<file path="src/rtl/cpu_core.sv">
// 8-bit two-cycle (fetch/execute) RISC core: four registers, 4-bit PC, and a shared
// 16-word memory that reads combinationally and writes synchronously.
module cpu_core (
  input  logic       clk,
  input  logic       clr,
  output logic       read,
  output logic       write,
  input  logic [7:0] memoryOut,
  output logic [7:0] memoryIn,
  output logic [3:0] address
);

  typedef enum logic {StFetch, StExec} state_e;

  state_e          state_q, state_d;
  logic [3:0]      pc_q, pc_d;
  logic [7:0]      ir_q, ir_d;
  logic [3:0][7:0] regs_q, regs_d;

  logic [1:0] op, sel_hi, sel_rs, fn;
  logic [3:0] imm_addr;
  logic [7:0] rd_val, rs_val;

  assign op       = ir_q[7:6];
  assign sel_hi   = ir_q[5:4];
  assign sel_rs   = ir_q[3:2];
  assign fn       = ir_q[1:0];
  assign imm_addr = ir_q[3:0];
  assign rd_val   = regs_q[sel_hi];
  assign rs_val   = regs_q[sel_rs];

  // Store data always follows IR[5:4]; it only matters while write is high.
  assign memoryIn = rd_val;

  always_ff @(posedge clk or posedge clr) begin
    if (clr) begin
      state_q <= StFetch;
      pc_q    <= 4'h0;
      ir_q    <= 8'h00;
      regs_q  <= '0;
    end else begin
      state_q <= state_d;
      pc_q    <= pc_d;
      ir_q    <= ir_d;
      regs_q  <= regs_d;
    end
  end

  always_comb begin
    state_d = state_q;
    pc_d    = pc_q;
    ir_d    = ir_q;
    regs_d  = regs_q;
    address = pc_q;
    read    = 1'b0;
    write   = 1'b0;

    unique case (state_q)
      StFetch: begin
        read    = 1'b1;
        ir_d    = memoryOut;
        pc_d    = pc_q + 4'd1;
        state_d = StExec;
      end
      StExec: begin
        state_d = StFetch;
        unique case (op)
          2'b00: begin
            address        = imm_addr;
            read           = 1'b1;
            regs_d[sel_hi] = memoryOut;
          end
          2'b01: begin
            unique case (fn)
              2'b00: regs_d[sel_hi] = {1'b0, rs_val[7:1]};
              2'b01: regs_d[sel_hi] = rd_val + rs_val;
              2'b10: regs_d[sel_hi] = rd_val - rs_val;
              2'b11: regs_d[sel_hi] = rd_val & rs_val;
            endcase
          end
          2'b10: begin
            address = imm_addr;
            write   = 1'b1;
          end
          2'b11: begin
            if (rd_val == 8'h00) begin
              pc_d = imm_addr;
            end
          end
        endcase
      end
    endcase
  end

endmodule

</file>
<file path="config.mk">
export PLATFORM = ihp-sg13g2
export DESIGN_NAME = cpu_core
export DESIGN_NICKNAME = d
export VERILOG_FILES = /design/src/rtl/cpu_core.sv
export SDC_FILE = /design/constraint.sdc
export NUM_CORES = 1
export LEC_CHECK = 0
export ABC_AREA = 1
export BUFFER_PORTS_ARGS = -buffer_cell sg13g2_buf_2
export CORE_ASPECT_RATIO = 0.9
export CORE_MARGIN = 22
export CORE_UTILIZATION = 55
export CTS_CLUSTER_SIZE = 6
export DETAILED_ROUTE_END_ITERATION = 8
export PLACE_DENSITY = 0.73
export SYNTH_ARGS = -nofsm -noshare
export SYNTH_HDL_FRONTEND = slang
export SYNTH_SLANG_ARGS = --single-unit
</file>
<file path="constraint.sdc">
create_clock -name clk -period 3.17 [get_ports clk]
set_input_delay 0.1585 -clock clk [delete_from_list [all_inputs] [get_ports clk]]
set_output_delay 0.1585 -clock clk [all_outputs]
set_load 0.005 [all_outputs]
</file>
==> results.sh, run 1 <==
export IMPL_cts_root_buf="buf_4"
export IMPL_rsz0062_at_grt="no"
export IMPL_drtAntennaViolNets=0
export IMPL_dpl_hpwl_um=15200
export IMPL_grt_first_pass_wirelength_um=30300
export IMPL_drc_errors=0
export IMPL_crit_buf_inv=4
export IMPL_wl_um=19400
export IMPL_holdPathStages=3
export IMPL_synth_seq_cells=45
export IMPL_core_area_um2=13700
export IMPL_p_clk_share_pct=12.9
export IMPL_setup_violations=0
export IMPL_postCtsHoldBufs=0
export IMPL_post_cts_resized=0
export IMPL_cts_made_buffers=9
export IMPL_drt_iter0_drc=464
export IMPL_grt_overflow=0
export IMPL_clk_latency_ns=0.24
export IMPL_post_cts_setup_buffers=0
export IMPL_setup_worst_path_end_class="register"
export IMPL_final_hold_viol_count=0
export IMPL_taps=0
export IMPL_worstPathRequired_ns=3.28
export IMPL_max_cap_viol_count=0
export IMPL_cp_num_cells=17
export IMPL_wl_per_cell_um=26.2
export IMPL_rows=29
export IMPL_p_leak_uw=0.383
export IMPL_irDropWorstVdd_v=0.00947
export IMPL_dieArea_um2=26700
export IMPL_drive_gt1_share_pct=9.20
export IMPL_areaGrowthSynthToFinish_pct=3.15
export IMPL_fin_skew_ns=0.0121
export IMPL_power_switching_uw=641
export IMPL_cts_tree="done"
export IMPL_pwr_density_cell_nw_per_um2=230
export IMPL_drv_fanout=0
export IMPL_die_y_um=157
export IMPL_synthCells=695
export IMPL_viasPerCell=6.80
export IMPL_regArea_um2=2200
export IMPL_max_stage_delay_ns=0.25
export IMPL_worstHoldPathType="primary input to register"
export IMPL_synthDistinctLibCells=30
export IMPL_critPathSlowestCell="buf_1"
export IMPL_pin_count=24
export IMPL_start_util_pct=57.0
export IMPL_antenna_found_initial=0
export IMPL_ys_seq_area_share_pct=28.2
export IMPL_fill_cells=819
export IMPL_max_freq_mhz=428
export IMPL_criticalPathCategory="register to register"
export IMPL_path_common_cell="nand2_1"
export IMPL_p_int_uw=1210
export IMPL_die_width_um=170
export IMPL_dr_pass1_iters=5
export IMPL_relSlewSlack_pct=83.2
export IMPL_slew_violations=0
export IMPL_arrival_ns=2.45
export IMPL_vias=5027
export IMPL_port_buffers=23
export IMPL_clock_path_buffers=2
export IMPL_p_total_uw=1850
export IMPL_finalWeightedCongestion=0.496
export IMPL_clock_sinks=45
export IMPL_final_nets=748
export IMPL_critPathTopFamily="simple AND/OR/NAND/NOR gates"
export IMPL_finalCritPeriodShare_pct=73.8
export IMPL_grt_max_degree=9
export IMPL_cp_cell_sequence="buf_1, nor2_2, buf_1, buf_1, a22oi_1, nand2_1, inv_1, nand2_1, nand2_1, nand2_2, nand3_1, nand3_1, nand2_1, nand2_1, nand3_1, nand2_1, a21oi_2"
export IMPL_switching_share_pct=34.6
export IMPL_p_seq_share_pct=50.3
export IMPL_setup_ws_ns=0.832
export IMPL_synthesis_nets=705
export IMPL_finalSetupTns_ns=0
export IMPL_grt_usage_pct=9.91
export IMPL_syn_area_um2=7820
export IMPL_fin_crit_ns=2.34
export IMPL_avgSynthCellArea_um2=11.3
export IMPL_multi_input_area_um2=4660
export IMPL_reg2reg_depth=17
export IMPL_yosys_warnings=1
export IMPL_pre_cts_ws_ns=0.943
export IMPL_worst_pin_slew_ns=0.420
export IMPL_power_frac_comb_pct=36.7
export IMPL_antenna_cells=0
export IMPL_grt_pass1_vias=4634
export IMPL_worstPathMaxFanout=8
export IMPL_cp_start_kind="register"
export IMPL_clkTransAtPathRegs_ns=0.05
export IMPL_whs_ns=0.112
export IMPL_cts_max_level=3
export IMPL_outcome="finished clean"
==> metrics by stage <==
step	std cells	utilization, %	area (µm²)
floorplan	695	-	7820
global placement	727	57.7	7920
detailed placement	727	57.7	7920
CTS	739	58.8	8070
global route	739	58.8	8070
finish	739	58.8	8070
==> synthesized netlist by cell type <==
cell / number / area, µm²
buf_2: 4 / 36.3
nand2_2: 17 / 185
inv_8: 1 / 18.1
buf_16: 1 / 45.4
inv_4: 1 / 10.9
xor2_1: 5 / 72.6
nor2_2: 7 / 76.2
nor2_1: 43 / 312
a21oi_1: 46 / 417
buf_4: 2 / 29.0
nor3_1: 5 / 45.4
inv_1: 74 / 403
nor4_1: 2 / 21.8
inv_2: 5 / 36.3
nand4_1: 4 / 43.5
nor2b_1: 9 / 81.6
nand3_1: 36 / 327
and3_2: 2 / 25.4
and2_1: 1 / 9.07
buf_1: 29 / 210
buf_8: 7 / 165
nand2_1: 172 / 1250
a22oi_1: 50 / 542
o21ai_1: 103 / 934
a21oi_2: 3 / 43.5
dfrbpq_1: 45 / 2200
xnor2_1: 12 / 174
nand2b_1: 5 / 45.4
a221oi_1: 3 / 43.5
and3_1: 1 / 12.7
==> metal layers <==
layer	up-vias	global-route usage [%]	share of wire, %	wire length, µm
Metal5	-	0	0.64	124
Metal4	14	0.139	9.5	1840
Metal3	315	15.6	45	8670
Metal2	2272	25.2	45	8760
Metal1	2426	-	-	-
==> kinds of logic after synthesis <==
group           share of synthesized area (%)
flops                                    28.2
xor+xnor                                 3.16
buf+inv                                  12.2
compound gates                           25.3
simple gates                             31.1
==> state kept, by name (all words and copies together) (netlist names) <==
signal and flops:
ir_q 8, state_q 1, regs_q 32, pc_q 4
==> worst min-delay path: stages <==
cell and delay, ns:
buf_2 0.06, inv_1 0.03, o21ai_1 0.05
==> final timing paths <==
check,slack [ns],to,start
max,0.83,regs_q[7],ir_q[4]
min,0.11,ir_q[0],memoryOut[0]
max reg2reg,0.83,regs_q[7],ir_q[4]
min reg2reg,0.33,regs_q[16],regs_q[16]
max in group asynchronous,2.15,regs_q[7],clr
min in group asynchronous,0.24,regs_q[6],clr
==> area by class of cell <==
cell class / instances / share of cell area, %
multi-input combinational: 526 / 57.8
sequential: 45 / 27.3
timing repair buffer: 75 / 7.26
inverter: 81 / 5.80
clock buffer: 9 / 1.62
clock inverter: 3 / 0.202
==> cell usage in the layout (no fill, tap or decap), types with 9 or more instances in the layout <==
master      n
buf_4       9
nor2_1     43
nand3_1    36
o21ai_1   103
buf_1      52
a22oi_1    50
inv_1      77
dfrbpq_1   45
nand2_2    17
a21oi_1    46
buf_2      23
xnor2_1    12
nand2_1   172
nor2b_1     9
==> power by group through the flow <==
stage               Sequential, µW  Clock [µW]  Combinational, µW
detailed placement             942           0                662
floorplan                      918           0                512
global route                   941         263                754
finish                         933         240                681
global placement               941           0                643
CTS                            932         247                666
Note: power is estimated with default switching activity, not from simulation.
==> inputs of run 2 (changes only) <==
==> constraint.sdc (replaced) <==
create_clock -name clk -period 2.3 [get_ports clk]
set_input_delay 0.115 -clock clk [delete_from_list [all_inputs] [get_ports clk]]
set_output_delay 0.115 -clock clk [all_outputs]
set_load 0.005 [all_outputs]
==> run 2 against run 1 <==
Register-to-register slack worse by 0.68 ns. Final cell count is 1.6% higher. Critical path type unchanged. Core utilization is 0.87 points higher. Setup slack worse by 0.68 ns. Fmax is 9.0% higher. Sequential cell count stayed put. Count of clock-buffer cells in the layout stayed put. Power is 40% higher. Largest power group unchanged. Worst hold slack worse by 0.061 ns. Global-route usage is 0.18 points higher. Critical path depth is 2 higher.
==> results.sh, run 2 (same netlist as run 1, synthesis figures left out) <==
export IMPL_outcome="finished clean"
export IMPL_drc_errors=0
export IMPL_arrival_ns=2.26
export IMPL_top_regs="regs_q (32), ir_q (8), pc_q (4)"
export IMPL_worstHoldPathType="primary input to register"
export IMPL_port_buffers=23
export IMPL_fin_skew_ns=0.0104
export IMPL_areaGrowthSynthToFinish_pct=4.69
export IMPL_dieArea_um2=26700
export IMPL_drv_fanout=0
export IMPL_start_util_pct=57.0
export IMPL_clock_path_buffers=2
export IMPL_vias=5059
export IMPL_finalCritPeriodShare_pct=93.2
export IMPL_finalWeightedCongestion=0.493
export IMPL_cts_root_buf="buf_4"
export IMPL_drive_gt1_share_pct=10.1
export IMPL_grt_overflow=0
export IMPL_instances_no_fill=751
export IMPL_largest_reg_flops=32
export IMPL_relSlewSlack_pct=79.1
export IMPL_die_width_um=170
export IMPL_core_area_um2=13700
export IMPL_clkTransAtPathRegs_ns=0.05
export IMPL_viasPerCell=6.74
export IMPL_largest_register="regs_q"
export IMPL_p_int_uw=1690
export IMPL_switching_share_pct=35.0
export IMPL_final_common_cell="nand2_1"
export IMPL_grt_pass1_vias=4692
export IMPL_die_y_um=157
export IMPL_setup_worst_path_end_class="register"
export IMPL_worstPathRequired_ns=2.42
export IMPL_cp_start_kind="register"
export IMPL_p_total_uw=2600
export IMPL_max_cap_viol_count=0
export IMPL_pwr_density_cell_nw_per_um2=318
export IMPL_wl_um=20000
export IMPL_worst_pin_slew_ns=0.523
export IMPL_grt_first_pass_wirelength_um=30600
export IMPL_layout_cells_most_common_list="172 x nand2_1, 103 x o21ai_1, 77 x inv_1, 59 x buf_1, 50 x a22oi_1"
export IMPL_setup_violations=0
export IMPL_antenna_cells=0
export IMPL_postCtsHoldBufs=0
export IMPL_antenna_found_initial=0
export IMPL_power_frac_comb_pct=37.5
export IMPL_dpl_hpwl_um=15600
export IMPL_dr_pass1_iters=5
export IMPL_criticalPathCategory="register to register"
export IMPL_rows=29
export IMPL_slew_violations=0
export IMPL_cts_max_level=3
export IMPL_grt_usage_pct=10.1
export IMPL_fin_crit_ns=2.14
export IMPL_cts_tree="done"
export IMPL_cts_made_buffers=9
export IMPL_irDropWorstVdd_v=0.00659
export IMPL_p_clk_share_pct=13.0
export IMPL_pin_count=24
export IMPL_placed_cells=732
export IMPL_clock_sinks=45
export IMPL_taps=0
export IMPL_final_hold_viol_count=0
export IMPL_wl_per_cell_um=26.6
export IMPL_final_nets=760
export IMPL_worstPathMaxFanout=6
export IMPL_max_freq_mhz=466
export IMPL_p_seq_share_pct=49.6
export IMPL_power_switching_uw=911
export IMPL_grt_max_degree=9
export IMPL_drt_iter0_drc=367
export IMPL_clk_latency_ns=0.24
export IMPL_p_leak_uw=0.382
export IMPL_drtAntennaViolNets=0
run 2: cell count changes in the layout (fill, tap and decap cells not counted):
cell	previous run	this run
a21oi_2	3	4
buf_8	0	1
dfrbpq_1	45	43
buf_2	23	27
dfrbpq_2	0	2
buf_1	52	59
a21oi_1	46	45
run 2: layout make-up:
cell class / count / area, µm²
inverter: 81 / 468
clock inverter: 3 / 16.3
clock buffer: 9 / 131
sequential: 45 / 2210
fill: 793 / 5540
timing repair buffer: 87 / 697
multi-input combinational: 526 / 4670
run 2: power groups by stage:
stage | Clock (µW) | Combinational (µW) | Sequential (µW)
3_3_place_gp | 0 | 892 | 1300
6_report | 337 | 976 | 1290
2_1_floorplan | 0 | 706 | 1270
5_1_grt | 364 | 1080 | 1300
4_1_cts | 339 | 936 | 1290
3_5_place_dp | 0 | 928 | 1300
run 2: critical path: stages (launching register included):
cell and delay (ns):
dfrbpq_1 0.28, buf_1 0.18, a21oi_1 0.09, o21ai_1 0.06
nand2_2 0.13, xor2_1 0.17, o21ai_1 0.18, nand2_1 0.09
nand2_2 0.06, nand2_2 0.05, nand2_2 0.05, nand2_2 0.06
nand3_1 0.06, nand3_1 0.18, nand3_1 0.10, nand2_1 0.06
nand2_1 0.04, nand3_1 0.09, nand2_1 0.05, a21oi_1 0.06
run 2: metrics by stage:
step	setup TNS (ns)	hold WS [ns]	utilization (%)	area, µm²	setup slack, ns
CTS	0	0.0423	59.2	8130	0.104
finish	0	0.0514	59.6	8190	0.156
floorplan	0	0.218	-	7820	0.566
global placement	0	0.295	58.1	7980	0.237
detailed placement	0	0.296	58.1	7980	0.119
global route	-0.0209	0.0381	59.6	8190	-0.0112
run 2: layer usage:
metal	wire length, µm	track usage (%)
Metal2	9130	24.6
Metal3	9100	16.4
Metal4	1670	0.347
Metal5	71	0
run 2: repair_timing:
item | CTS | global route
gates resized for setup | 0 | 3
endpoints found under the setup margin | 0 | 11
setup buffers | 0 | 7
run 2: path summary, 6_finish.rpt:
| check | from | endpoint | slack (ns) | depth (start not counted) |
|---|---|---|---|---|
| worst min register to register | state_q | ir_q[1] | 0.33 | 1 |
| worst max-delay path | ir_q[2] | regs_q[31] | 0.16 | 19 |
| min in group asynchronous | clr | regs_q[18] | 0.20 | 2 |
| worst min-delay path | memoryOut[0] | ir_q[0] | 0.05 | 3 |
| worst max register to register | ir_q[2] | regs_q[31] | 0.16 | 19 |
| max in group asynchronous | clr | regs_q[19] | 1.53 | 4 |
